File: src/rtl/riscv_icache_responder_pkg.sv
// Shared encodings for the instruction-fetch responder: FSM states, privilege levels
// and the request-queue entry width.
package riscv_icache_responder_pkg;

    typedef enum logic [2:0] {
        StIdle,
        StReq,
        StWait,
        StResp,
        StDrain
    } state_e;

    localparam logic [1:0] PRIV_U = 2'b00;
    localparam logic [1:0] PRIV_S = 2'b01;
    localparam logic [1:0] PRIV_M = 2'b11;

    // Queue entry is {pc[31:0], priv[1:0]}.
    localparam int unsigned ENTRY_W = 34;

endpackage

File: src/rtl/riscv_icache_req_fifo.sv
// Synchronous request FIFO with flush; head word is readable combinationally.
module riscv_icache_req_fifo #(
    parameter int unsigned DEPTH = 2,
    parameter int unsigned WIDTH = 34
) (
    input  logic             clk,
    input  logic             rst_n,
    input  logic             push,
    input  logic [WIDTH-1:0] wdata,
    input  logic             pop,
    input  logic             flush,
    output logic [WIDTH-1:0] rdata,
    output logic             full,
    output logic             empty
);

    localparam int unsigned PTR_W = $clog2(DEPTH);

    logic [WIDTH-1:0] mem [DEPTH];
    logic [PTR_W-1:0] wptr;
    logic [PTR_W-1:0] rptr;
    logic [PTR_W:0]   count;
    logic             do_push;
    logic             do_pop;

    assign full    = count == (PTR_W + 1)'(DEPTH);
    assign empty   = count == '0;
    assign do_push = push && !full;
    assign do_pop  = pop && !empty;
    assign rdata   = mem[rptr];

    always_ff @(posedge clk) begin
        if (!rst_n || flush) begin
            wptr  <= '0;
            rptr  <= '0;
            count <= '0;
        end else begin
            if (do_push) wptr <= wptr + PTR_W'(1);
            if (do_pop)  rptr <= rptr + PTR_W'(1);
            count <= count + {{PTR_W{1'b0}}, do_push} - {{PTR_W{1'b0}}, do_pop};
        end
    end

    always_ff @(posedge clk) begin
        if (do_push) mem[wptr] <= wdata;
    end

endmodule

File: src/rtl/riscv_icache_responder.sv
// Fetch-side responder: queues requests, checks alignment/privilege, serves repeats from a
// one-word last-fetch buffer and otherwise reads instruction memory, answering in order.
module riscv_icache_responder
    import riscv_icache_responder_pkg::*;
#(
    parameter int unsigned DEPTH     = 2,
    parameter logic [31:0] USER_BASE = 32'h0001_0000
) (
    input  logic        clk_i,
    input  logic        rst_i,
    input  logic        icache_rd_i,
    input  logic [31:0] icache_pc_i,
    input  logic [1:0]  icache_priv_i,
    input  logic        icache_flush_i,
    input  logic        icache_invalidate_i,
    output logic        icache_accept_o,
    output logic        icache_valid_o,
    output logic [31:0] icache_inst_o,
    output logic        icache_error_o,
    output logic        icache_page_fault_o,
    output logic        mem_rd_o,
    output logic [31:0] mem_addr_o,
    input  logic        mem_accept_i,
    input  logic        mem_ack_i,
    input  logic [31:0] mem_data_i,
    input  logic        mem_error_i
);

    state_e             state;
    logic               q_full;
    logic               q_empty;
    logic               q_push;
    logic               q_pop;
    logic [ENTRY_W-1:0] q_head;
    logic [31:0]        head_pc;
    logic [1:0]         head_priv;
    logic               head_misaligned;
    logic               head_priv_fault;
    logic               head_fault;
    logic               head_hit;
    logic               miss_issue;

    logic               buf_valid;
    logic [29:0]        buf_tag;
    logic [31:0]        buf_data;

    logic               resp_valid;
    logic [31:0]        resp_inst;
    logic               resp_error;
    logic               resp_pf;

    assign icache_accept_o = rst_i && !q_full && !icache_flush_i;
    assign q_push          = icache_rd_i && icache_accept_o;
    assign q_pop           = (state == StResp) && !icache_flush_i;

    riscv_icache_req_fifo #(
        .DEPTH (DEPTH),
        .WIDTH (ENTRY_W)
    ) u_req_fifo (
        .clk   (clk_i),
        .rst_n (rst_i),
        .push  (q_push),
        .wdata ({icache_pc_i, icache_priv_i}),
        .pop   (q_pop),
        .flush (icache_flush_i),
        .rdata (q_head),
        .full  (q_full),
        .empty (q_empty)
    );

    assign {head_pc, head_priv} = q_head;
    assign head_misaligned = head_pc[1:0] != 2'b00;
    assign head_priv_fault = !head_misaligned && (head_priv == PRIV_U) && (head_pc < USER_BASE);
    assign head_fault      = head_misaligned || head_priv_fault;
    assign head_hit        = buf_valid && (buf_tag == head_pc[31:2]);

    // A miss is offered to memory straight from IDLE so it goes out the cycle after accept.
    assign miss_issue = (state == StIdle) && !q_empty && !head_fault && !head_hit &&
                        !icache_flush_i;
    assign mem_rd_o   = (state == StReq) || miss_issue;
    assign mem_addr_o = mem_rd_o ? {head_pc[31:2], 2'b00} : 32'h0;

    assign icache_valid_o      = resp_valid && !icache_flush_i;
    assign icache_inst_o       = resp_inst;
    assign icache_error_o      = resp_error;
    assign icache_page_fault_o = resp_pf;

    always_ff @(posedge clk_i) begin
        if (!rst_i) begin
            state      <= StIdle;
            resp_valid <= 1'b0;
            resp_inst  <= 32'h0;
            resp_error <= 1'b0;
            resp_pf    <= 1'b0;
            buf_valid  <= 1'b0;
            buf_tag    <= 30'h0;
            buf_data   <= 32'h0;
        end else begin
            resp_valid <= 1'b0;
            unique case (state)
                StIdle: begin
                    if (!icache_flush_i && !q_empty) begin
                        if (head_fault) begin
                            state      <= StResp;
                            resp_valid <= 1'b1;
                            resp_inst  <= 32'h0;
                            resp_error <= head_misaligned;
                            resp_pf    <= head_priv_fault;
                        end else if (head_hit) begin
                            state      <= StResp;
                            resp_valid <= 1'b1;
                            resp_inst  <= buf_data;
                            resp_error <= 1'b0;
                            resp_pf    <= 1'b0;
                        end else if (mem_accept_i) begin
                            state <= StWait;
                        end else begin
                            state <= StReq;
                        end
                    end
                end
                StReq: begin
                    if (icache_flush_i) begin
                        state <= mem_accept_i ? StDrain : StIdle;
                    end else if (mem_accept_i) begin
                        state <= StWait;
                    end
                end
                StWait: begin
                    if (mem_ack_i) begin
                        if (icache_flush_i) begin
                            state <= StIdle;
                        end else begin
                            state      <= StResp;
                            resp_valid <= 1'b1;
                            resp_inst  <= mem_data_i;
                            resp_error <= mem_error_i;
                            resp_pf    <= 1'b0;
                            if (!mem_error_i) begin
                                buf_valid <= 1'b1;
                                buf_tag   <= head_pc[31:2];
                                buf_data  <= mem_data_i;
                            end
                        end
                    end else if (icache_flush_i) begin
                        state <= StDrain;
                    end
                end
                StResp: state <= StIdle;
                StDrain: begin
                    if (mem_ack_i) state <= StIdle;
                end
                default: state <= StIdle;
            endcase
            // Placed last so an invalidate beats a fill on the same edge.
            if (icache_invalidate_i) buf_valid <= 1'b0;
        end
    end

endmodule

File: config.mk
export PLATFORM = asap7
export DESIGN_NAME = riscv_icache_responder
export DESIGN_NICKNAME = d
export VERILOG_FILES = /design/src/rtl/riscv_icache_responder_pkg.sv /design/src/rtl/riscv_icache_req_fifo.sv /design/src/rtl/riscv_icache_responder.sv
export SDC_FILE = /design/constraint.sdc
export NUM_CORES = 1
export LEC_CHECK = 0
export BUFFER_PORTS_ARGS = -buffer_cell BUFx4_ASAP7_75t_R
export CAP_MARGIN = 15
export CORE_ASPECT_RATIO = 0.75
export CORE_MARGIN = 1.2
export CORE_UTILIZATION = 45
export CORNER = BC
export DETAILED_ROUTE_END_ITERATION = 16
export HOLD_SLACK_MARGIN = 12.0
export PLACE_DENSITY = 0.69
export SLEW_MARGIN = 20
export SYNTH_ARGS = -nofsm -noshare
export SYNTH_HDL_FRONTEND = slang
export SYNTH_HIERARCHICAL = 1
export SYNTH_MINIMUM_KEEP_SIZE = 0
export SYNTH_SLANG_ARGS = --single-unit
File: constraint.sdc
# times in ps, capacitances in fF
create_clock -name clk_i -period 342 [get_ports clk_i]
set_clock_uncertainty 15 [all_clocks]
set_input_delay 17.1 -clock clk_i [delete_from_list [all_inputs] [get_ports clk_i]]
set_output_delay 17.1 -clock clk_i [all_outputs]
set_load 0.5 [all_outputs]
==> flow_metrics.py, run 1 <==
metrics = {
    "status": {
        "status": "complete, but fails checks",
        "violations": "negative setup slack",
    },
    "clock_network": {
        "cts_tree": "built",
        "insertion_delay_ps": 64,
        "clk_pin_slew_ps": 13,
        "clockRootBuffer": "BUFx4",
        "cts_made_buffers": 17,
        "htree_num_levels": 4,
        "cts.sinks": 174,
        "clk_path_buf_depth": 2,
    },
    "place": {
        "dp_hpwl_um": 1840,
        "place.port_buffers": 140,
        "post-place-cells": 1158,
        "place_area_um2": 140,
        "place.gp.congestion": 0.537,
    },
    "yosys": {
        "synthTopCellsByCount": "DFFHQNx1 (174), NOR2x1 (109), NAND2x1 (99), INVx1 (88), OA211x2 (69)",
        "syn_area_per_cell_um2": 0.133,
        "yosysWarnings": 33,
        "yosysTopAreaCell": "DFFHQNx1",
        "synth_area_um2": 125,
        "yosysUniqueCellTypes": 39,
        "synth_top_area_share_pct": 40.6,
        "synth_cells": 941,
        "ys_seq_elements": 174,
        "synth_area_leaders": "DFFHQNx1 (41%), NOR2x1 (7.6%), NAND2x1 (6.9%)",
        "synthFlopType": "DFFHQNx1",
        "synth_async_sr_flop_share_pct": 0,
        "yosysMostFrequentCell": "DFFHQNx1",
        "seq_area_frac_synth_pct": 40.6,
    },
    "setup_path": {
        "crit_arrival_ps": 382,
        "worstSetupPathType": "flip-flop to primary output",
        "critPathLaunchType": "flip-flop",
        "end_kind": "primary output",
        "crit_path_max_fanout": 20,
        "cp_data_required_time_ps": 310,
    },
    "drt": {
        "postRouteAntennaNets": 0,
        "drt-pass1-iter-count": 3,
        "wire_per_inst_um": 1.88,
        "viasPerCell": 6.57,
        "drc": 0,
        "wirelength_um": 2980,
        "via_count": 10424,
        "drtIter0Drc": 239,
    },
    "timing": {
        "setup_slack_ps": -72.2,
        "clock.fmax_ghz": 2.41,
        "hold_viol_final": 0,
        "setup_tns_ps": -2546,
        "setup_viol": 66,
        "worstMarginPinSlew_ps": 130,
        "rsz0062_at_grt": "yes",
        "finalCritPeriodShare_pct": 121,
        "slew_viol_final": 0,
        "slew_headroom_pct": 59.4,
        "min_period_ps": 414,
    },
    "pwr": {
        "p_int_uw": 1860,
        "power_switching_share_pct": 30.3,
        "seqPwrFrac_pct": 37.6,
        "totalPowerFinal_uw": 2670,
        "power_frac_comb_pct": 35.3,
        "vdd_drop_max_v": 0.00483,
        "p_switching_uw": 809,
        "power.leakage_uw": 0.117,
        "p_per_area_nw_per_um2": 15200,
        "power_frac_clock_pct": 27.1,
    },
    "cells_and_area": {
        "area_delta_synth_final_pct": 40.8,
        "finish.instance_area_um2": 176,
        "drive_gt1_share_pct": 55.7,
        "nets": 1544,
        "final_util_pct": 65.4,
        "antenna_cells": 0,
        "stdcell_count": 1586,
    },
    "worst_hold_path": {
        "min_path_type": "input port to flip-flop",
    },
    "floorplan": {
        "row_count": 52,
        "fp.dieW_um": 21.6,
        "io_pins": 143,
        "start_util_pct": 46.4,
        "design.die.area_um2": 364,
        "core_area_um2": 269,
        "die_h_um": 16.8,
    },
    "grt": {
        "track_usage_pct": 9.35,
        "grt_max_degree": 71,
        "grt_overflow": 0,
        "grt_pass1_wl_um": 4440,
        "grt_pass1_vias": 9014,
    },
    "run": {
        "cap_violations": 0,
    },
}
[flip-flops by register name, indices dropped and copies added, names as in the netlist, named ones only]
signal / cells
buf_valid: 1
icache_page_fault_o: 1
state: 3
u_req_fifo/mem: 68
u_req_fifo/rptr: 1
icache_error_o: 1
icache_inst_o: 32
buf_data: 32
resp_valid: 1
buf_tag: 30
u_req_fifo/wptr: 1
u_req_fifo/count: 2
[worst max-delay path, stage by stage (launching register included)]
cell      delay (ps)
DFFHQNx2          46
BUFx6f            21
BUFx12f           16
NAND2x1            7
OA21x2            21
XNOR2x2           26
OR4x1             25
OR4x1             28
OR4x2             30
AND2x2            17
AO21x2            20
BUFx6f            18
AND2x2            19
BUFx4             18
[kinds of logic after synthesis]
| family | share of synthesized area [%] |
|---|---|
| other | 0.0350 |
| XOR/XNOR | 1.28 |
| flip-flops | 40.6 |
| buffers and inverters | 8.83 |
| AO/OA/AOI/OAI | 26.2 |
| AND/OR/NAND/NOR | 23.0 |
[path summary, 6_finish.rpt]
kind,from,end,slack (ps),depth (start not counted)
setup reg to reg,flip-flop,icache_inst_o[8]$_SDFFE_PN0P_,-14,14
hold / removal,rst_i,icache_inst_o[10]$_SDFFE_PN0P_,11,5
setup / recovery,flip-flop,mem_addr_o[13],-72,13
hold reg to reg,icache_inst_o[9]$_SDFFE_PN0P_,icache_inst_o[9]$_SDFFE_PN0P_,25,1
[cell usage in the layout (no fill, tap or decap), types with 3 or more instances in the layout]
master and n:
OA21x2 40, BUFx2 383, OA211x2 69, AO22x1 4, NOR2x1 108, INVx1 88, BUFx3 37, AO221x1 4
AND2x2 46, AOI211x1 33, BUFx4f 6, BUFx12f 3, AO21x2 32, BUFx6f 21, AOI22x1 32, OAI22x1 8
OR4x1 12, OR3x1 4, BUFx4 141, XNOR2x2 9, BUFx10 16, NAND2x1 98, OR2x2 3, DFFHQNx1 173
AO21x1 47, AND3x1 35
[cell type report]
type	count	area, um2
tie	2	0.0875
inverter	89	3.91
multi-input combinational	602	63.3
timing repair buffer	584	49.4
fill	1360	93.1
tap	104	3.03
clock inverter	5	0.467
sequential	174	50.8
clock buffer	26	5.09
[repair_timing]
action / CTS / global route
gates cloned: 0 / 7
endpoints found under the setup margin: 31 / 64
resized for setup: 1 / 26
pin swaps: 0 / 2
hold endpoints to repair: 149 / 75
setup buffers: 0 / 10
hold buffers: 240 / 141
[per-layer routing]
layer / vias up / wire, um / track usage (%)
M7: - / 0 / 0
M6: 0 / 0 / 0
M5: 2 / 126 / 2.92
M4: 122 / 265 / 3.05
M3: 534 / 1390 / 16.8
M2: 5529 / 1210 / 23.2
M1: 4237 / - / -
[metrics by stage]
stage / hold WS [ps] / setup WS, ps
after CTS: -37.3 / -68.3
after global routing: 11.7 / -83.7
after floorplan: -2.09 / 2.31
after detailed placement: 15.8 / 1.26
final: 11.1 / -72.2
after global placement: 16.1 / 2.84
[power groups by stage]
stage,Combinational [uW],Clock [uW],Sequential [uW]
2_1_floorplan,615,0,1010
4_1_cts,870,728,1000
3_3_place_gp,787,0,1030
6_report,942,725,1000
3_5_place_dp,788,0,1030
5_1_grt,984,750,1010
(Power assumes the default switching activity.)
==> run 2: changes to the inputs <==
--- a/config.mk
+++ b/config.mk
@@ -11,6 +11,7 @@
 export CORE_MARGIN = 1.2
 export CORE_UTILIZATION = 45
 export CORNER = BC
+export CTS_BUF_LIST = BUFx4_ASAP7_75t_R BUFx8_ASAP7_75t_R
 export DETAILED_ROUTE_END_ITERATION = 16
 export HOLD_SLACK_MARGIN = 12.0
 export PLACE_DENSITY = 0.69
==> run 2 against run 1 <==
Effect of this change: cell count shrank 1.8%; largest power group unchanged; maximum frequency increased by 0.47%; worst setup slack improved by 1.9 ps; the flow still finishes with violations (negative setup slack); sequential share of layout area grew 0.57 points; wire length shrank 1.5%; total power fell by 5.5%; clock power down 18%; worst hold slack better by 0.99 ps; largest cell class unchanged.
==> flow_metrics.py, run 2 (synthesized netlist as in run 1, its figures left out) <==
metrics = {
    "pwr": {
        "p_int_uw": 1730,
        "p_switching_uw": 791,
        "power_switching_share_pct": 31.3,
        "power_frac_comb_pct": 36.9,
        "p_per_area_nw_per_um2": 14600,
        "power_frac_clock_pct": 23.4,
        "power.leakage_uw": 0.114,
        "seqPwrFrac_pct": 39.7,
        "vdd_drop_max_v": 0.00416,
    },
    "drt": {
        "wl_m3_um": 1340,
        "wl_m4_um": 266,
        "via_count": 10242,
        "m2_length_um": 1200,
        "viasPerCell": 6.57,
        "drtIter0Drc": 240,
        "wire_per_inst_um": 1.89,
        "wirelength_um": 2940,
        "postRouteAntennaNets": 0,
        "drt-pass1-iter-count": 4,
        "drc": 0,
    },
    "floorplan": {
        "io_pins": 143,
        "core_area_um2": 269,
        "row_count": 52,
        "die_h_um": 16.8,
        "fp.dieW_um": 21.6,
        "start_util_pct": 46.4,
        "design.die.area_um2": 364,
    },
    "timing": {
        "slew_headroom_pct": 59.2,
        "worstMarginPinSlew_ps": 130,
        "hold_viol_final": 0,
        "finalCritPeriodShare_pct": 121,
        "min_period_ps": 412,
        "setup_slack_ps": -70.3,
        "slew_viol_final": 0,
        "rsz0062_at_grt": "yes",
        "setup_viol": 66,
        "clock.fmax_ghz": 2.43,
    },
    "clock_network": {
        "cts_tree": "built",
        "insertion_delay_ps": 60,
        "clk_path_buf_depth": 2,
        "cts_made_buffers": 17,
        "htree_num_levels": 4,
        "clockRootBuffer": "BUFx4",
        "clk_pin_slew_ps": 14,
        "cts.sinks": 174,
    },
    "worst_hold_path": {
        "min_path_type": "input port to flip-flop",
        "whs_path_depth": 5,
        "min_from": "rst_i",
        "hold-path-endpoint": "icache_inst_o[10]$_SDFFE_PN0P_",
    },
    "setup_path": {
        "reg2reg_slack_ps": -16,
        "slowest_stage": "DFFHQNx2",
        "r2r_cells": 13,
        "crit-reg2reg-capture": "icache_inst_o[21]$_SDFFE_PN0P_",
        "crit_buf_inv": 4,
        "end_kind": "primary output",
        "cp_data_required_time_ps": 310,
        "crit_arrival_ps": 380,
        "slowest_delay_ps": 46,
        "worstSetupPathType": "flip-flop to primary output",
        "crit_path_max_fanout": 20,
        "critPathLaunchType": "flip-flop",
        "critPathTopFamily": "simple AND/OR/NAND/NOR gates",
        "crit_chain": "BUFx6f -> BUFx12f -> OA21x2 -> AO22x1 -> OR5x1 -> OR4x1 -> OR4x2 -> AND2x2 -> AO21x2 -> BUFx6f -> AND2x2 -> BUFx4",
    },
    "status": {
        "status": "complete, but fails checks",
        "violations": "negative setup slack",
    },
    "grt": {
        "grt_max_degree": 71,
        "grt_pass1_vias": 9040,
        "grt_pass1_wl_um": 4450,
        "grt_overflow": 0,
        "track_usage_pct": 9.38,
    },
    "place": {
        "dp_hpwl_um": 1840,
        "place_ws_ps": 1.26,
        "place.gp.congestion": 0.537,
        "place_area_um2": 140,
        "place.port_buffers": 140,
    },
    "cells_and_area": {
        "final_util_pct": 64.1,
        "antenna_cells": 0,
        "nFillCells": 1379,
        "finish.instance_area_um2": 173,
        "layout_commonest_cell": "BUFx2",
        "area_delta_synth_final_pct": 38.1,
        "seq_area_um2": 50.8,
        "largest_reg_flops": 68,
        "nets": 1516,
        "multi_input_area_um2": 63.2,
        "final_cell_mix": "BUFx2 (357), DFFHQNx1 (173), BUFx4 (143)",
        "drive_gt1_share_pct": 54.7,
        "top_register": "u_req_fifo/mem",
    },
    "run": {
        "cap_violations": 0,
    },
}
## run 2: changes by cell type in the layout (fill, tap and decap cells not counted), moves of 2 or more
cell    delta
BUFx4      +2
BUFx4f     -3
INVx4      +2
BUFx8     +20
BUFx24     -2
BUFx2     -26
BUFx6f     -4
BUFx10    -16
## run 2: tightest hold or removal path, cell delays in order
cell and delay [ps]:
BUFx2 10, BUFx4 18, INVx1 9, BUFx3 30, AOI211x1 14
## run 2: repair_timing
item / CTS / global route
pin swaps: 0 / 7
setup buffers: 0 / 6
hold buffers: 240 / 117
hold endpoints to repair: 142 / 74
cloned: 0 / 6
resized for setup: 1 / 18
setup endpoints to repair: 31 / 64
## run 2: per-stage QoR
stage	TNS (ps)	std cells	hold WS, ps	total power [uW]
3_5_place_dp	0	1158	15.8	1810
6_report	-2589	1558	12.0	2520
5_1_grt	-3052	1558	12.5	2600
2_1_floorplan	0	942	-2.09	1630
3_3_place_gp	0	1158	16.1	1810
4_1_cts	-1970	1429	-34.6	2470
## run 2: how the worst max path moves through the flow
stage                    from             end  cells after the start
floorplan           flip-flop  mem_addr_o[10]                     12
global placement    flip-flop  mem_addr_o[31]                     11
detailed placement  flip-flop  mem_addr_o[15]                     11
CTS                 flip-flop  mem_addr_o[27]                     11
global route        flip-flop  mem_addr_o[27]                     13
finish              flip-flop  mem_addr_o[13]                     12
## run 2: per-layer routing
layer,part of all wire (%),GRT usage [%]
M4,9.1,2.97
M3,46,16.9
M7,0,0
M5,4.5,3.24
M2,41,23.0
M6,0,0
## run 2: layout make-up
class	instances	share of cell area (%)
multi-input cells	602	36.6
clock buffers	23	2.20
flip-flops and latches	174	29.4
tie cells	2	0.0507
well taps	104	1.76
inverters	89	2.26
repair buffers	556	27.3
clock inverters	8	0.405
## run 2: power groups by stage
stage / Combinational, uW / Sequential [uW] / Clock (uW)
6_report: 931 / 1000 / 592
5_1_grt: 973 / 1010 / 619
4_1_cts: 870 / 1000 / 597
3_5_place_dp: 788 / 1030 / 0
3_3_place_gp: 787 / 1030 / 0
2_1_floorplan: 615 / 1010 / 0
==> run 3: changes to the inputs <==
--- a/config.mk
+++ b/config.mk
@@ -14,7 +14,7 @@
 export CTS_BUF_LIST = BUFx4_ASAP7_75t_R BUFx8_ASAP7_75t_R
 export DETAILED_ROUTE_END_ITERATION = 16
 export HOLD_SLACK_MARGIN = 12.0
-export PLACE_DENSITY = 0.69
+export PLACE_DENSITY = 0.66
 export SLEW_MARGIN = 20
 export SYNTH_ARGS = -nofsm -noshare
 export SYNTH_HDL_FRONTEND = slang
==> run 3 against run 2 <==
Effect of this change: the flow still finishes with violations (negative setup slack); flip-flop and latch count stayed put; worst hold slack better by 0.11 ps; global-route usage is 0.22 points higher; die area stayed put; largest power group unchanged; design area is 0.73% higher; wire length is 0.48% higher; clock power hardly changed; cell count is 0.77% higher.
==> flow_metrics.py, run 3 (synthesized netlist as in run 1, its figures left out) <==
metrics = {
    "floorplan": {
        "core_area_um2": 269,
        "start_util_pct": 46.4,
        "io_pins": 143,
        "row_count": 52,
        "design.die.area_um2": 364,
        "die_h_um": 16.8,
        "fp.dieW_um": 21.6,
    },
    "cells_and_area": {
        "stdcell_count": 1570,
        "largest_reg_flops": 68,
        "seq_area_um2": 50.8,
        "nFillCells": 1397,
        "layout_commonest_cell": "BUFx2",
        "top_register": "u_req_fifo/mem",
        "nets": 1527,
        "antenna_cells": 0,
        "multi_input_area_um2": 63.2,
        "final_cell_mix": "BUFx2 (362), DFFHQNx1 (173), BUFx4 (142)",
        "drive_gt1_share_pct": 55.1,
        "area_delta_synth_final_pct": 39.1,
        "final_util_pct": 64.6,
    },
    "grt": {
        "grt_max_degree": 71,
        "grt_pass1_wl_um": 4520,
        "track_usage_pct": 9.60,
        "grt_overflow": 0,
        "grt_pass1_vias": 9255,
    },
    "drt": {
        "via_count": 10309,
        "wl_m4_um": 260,
        "m2_length_um": 1210,
        "drt-pass1-iter-count": 4,
        "postRouteAntennaNets": 0,
        "drtIter0Drc": 160,
        "drc": 0,
        "wire_per_inst_um": 1.88,
        "wirelength_um": 2950,
        "wl_m3_um": 1380,
        "viasPerCell": 6.57,
    },
    "pwr": {
        "power.leakage_uw": 0.113,
        "p_switching_uw": 829,
        "p_int_uw": 1710,
        "totalPowerFinal_uw": 2540,
        "power_switching_share_pct": 32.6,
        "vdd_drop_max_v": 0.00530,
        "power_frac_clock_pct": 23.3,
        "seqPwrFrac_pct": 39.4,
        "power_frac_comb_pct": 37.2,
        "p_per_area_nw_per_um2": 14600,
    },
    "setup_path": {
        "critPathLaunchType": "flip-flop",
        "worstSetupPathType": "flip-flop to primary output",
        "crit_arrival_ps": 379,
        "crit_path_max_fanout": 20,
        "cp_data_required_time_ps": 310,
        "end_kind": "primary output",
    },
    "clock_network": {
        "clockRootBuffer": "BUFx4",
        "clk_path_buf_depth": 2,
        "cts_tree": "built",
        "cts.sinks": 174,
        "htree_num_levels": 4,
        "clk_pin_slew_ps": 18,
        "insertion_delay_ps": 61,
        "cts_made_buffers": 17,
        "post-cts-setup-buffer-count": 0,
    },
    "run": {
        "cap_violations": 0,
    },
    "timing": {
        "finalCritPeriodShare_pct": 120,
        "setup_slack_ps": -69.5,
        "hold_viol_final": 0,
        "rsz0062_at_grt": "yes",
        "slew_viol_final": 0,
        "min_period_ps": 412,
        "worstMarginPinSlew_ps": 120,
        "clock.fmax_ghz": 2.43,
        "setup_viol": 47,
        "slew_headroom_pct": 62.6,
    },
    "status": {
        "status": "complete, but fails checks",
        "violations": "negative setup slack",
    },
    "worst_hold_path": {
        "min_path_type": "input port to flip-flop",
    },
    "place": {
        "dp_hpwl_um": 1910,
        "post-place-cells": 1176,
        "place.port_buffers": 140,
        "place.gp.congestion": 0.553,
        "place_ws_ps": 1.62,
    },
}
run 3: metrics by stage:
stage	TNS [ps]	cell area (um2)	hold slack, ps
after floorplan	0	125	-2.09
after global placement	0	142	15.5
after detailed placement	0	142	15.4
after CTS	-1985	165	-35.2
after global routing	-2580	174	12.0
final	-2129	174	12.2
run 3: worst max-delay path: stages, from the launching register on:
cell and delay (ps):
DFFHQNx2 52, BUFx6f 24, NAND2x1 11, OA21x2 21
XNOR2x2 26, OR4x1 24, OR4x1 30, OR4x2 31
AND2x2 17, AO21x2 22, BUFx6f 19, AND2x2 17
BUFx4 17
run 3: final cells by class:
cell class	count	area share, %
clock inverter	13	1.12
inverter	89	2.25
sequential	174	29.2
tap	104	1.74
clock buffer	19	1.83
multi-input combinational	602	36.4
timing repair buffer	567	27.5
tie	2	0.0503
run 3: path summary, 6_finish.rpt:
check / start / endpoint / slack (ps) / cells past startpoint
worst max-delay path: flip-flop / mem_addr_o[12] / -70 / 12
worst min-delay path: rst_i / icache_inst_o[7]$_SDFFE_PN0P_ / 12 / 5
worst max register to register: flip-flop / icache_inst_o[30]$_SDFFE_PN0P_ / -6 / 12
worst min register to register: icache_inst_o[16]$_SDFFE_PN0P_ / icache_inst_o[16]$_SDFFE_PN0P_ / 26 / 1
run 3: what timing repair did:
item,CTS,global route
setup endpoints to repair,31,64
gates resized for setup,0,4
pin swaps,0,0
hold buffers,243,119
hold endpoints to repair,143,75
run 3: layer usage:
| metal | vias to the layer above | GRT usage, % | share of wire [%] |
|---|---|---|---|
| M7 | - | 0 | 0 |
| M6 | 0 | 0 | 0 |
| M5 | 0 | 2.68 | 3.7 |
| M4 | 107 | 3.35 | 8.8 |
| M3 | 534 | 18.0 | 47 |
| M2 | 5464 | 23.1 | 41 |
| M1 | 4204 | - | - |
run 3: power groups by stage:
stage,logic (uW),registers (uW),clock network (uW)
floorplan,615,1010,0
detailed placement,814,1030,0
global route,989,1010,620
global placement,811,1030,0
finish,946,1000,593
CTS,896,1000,598
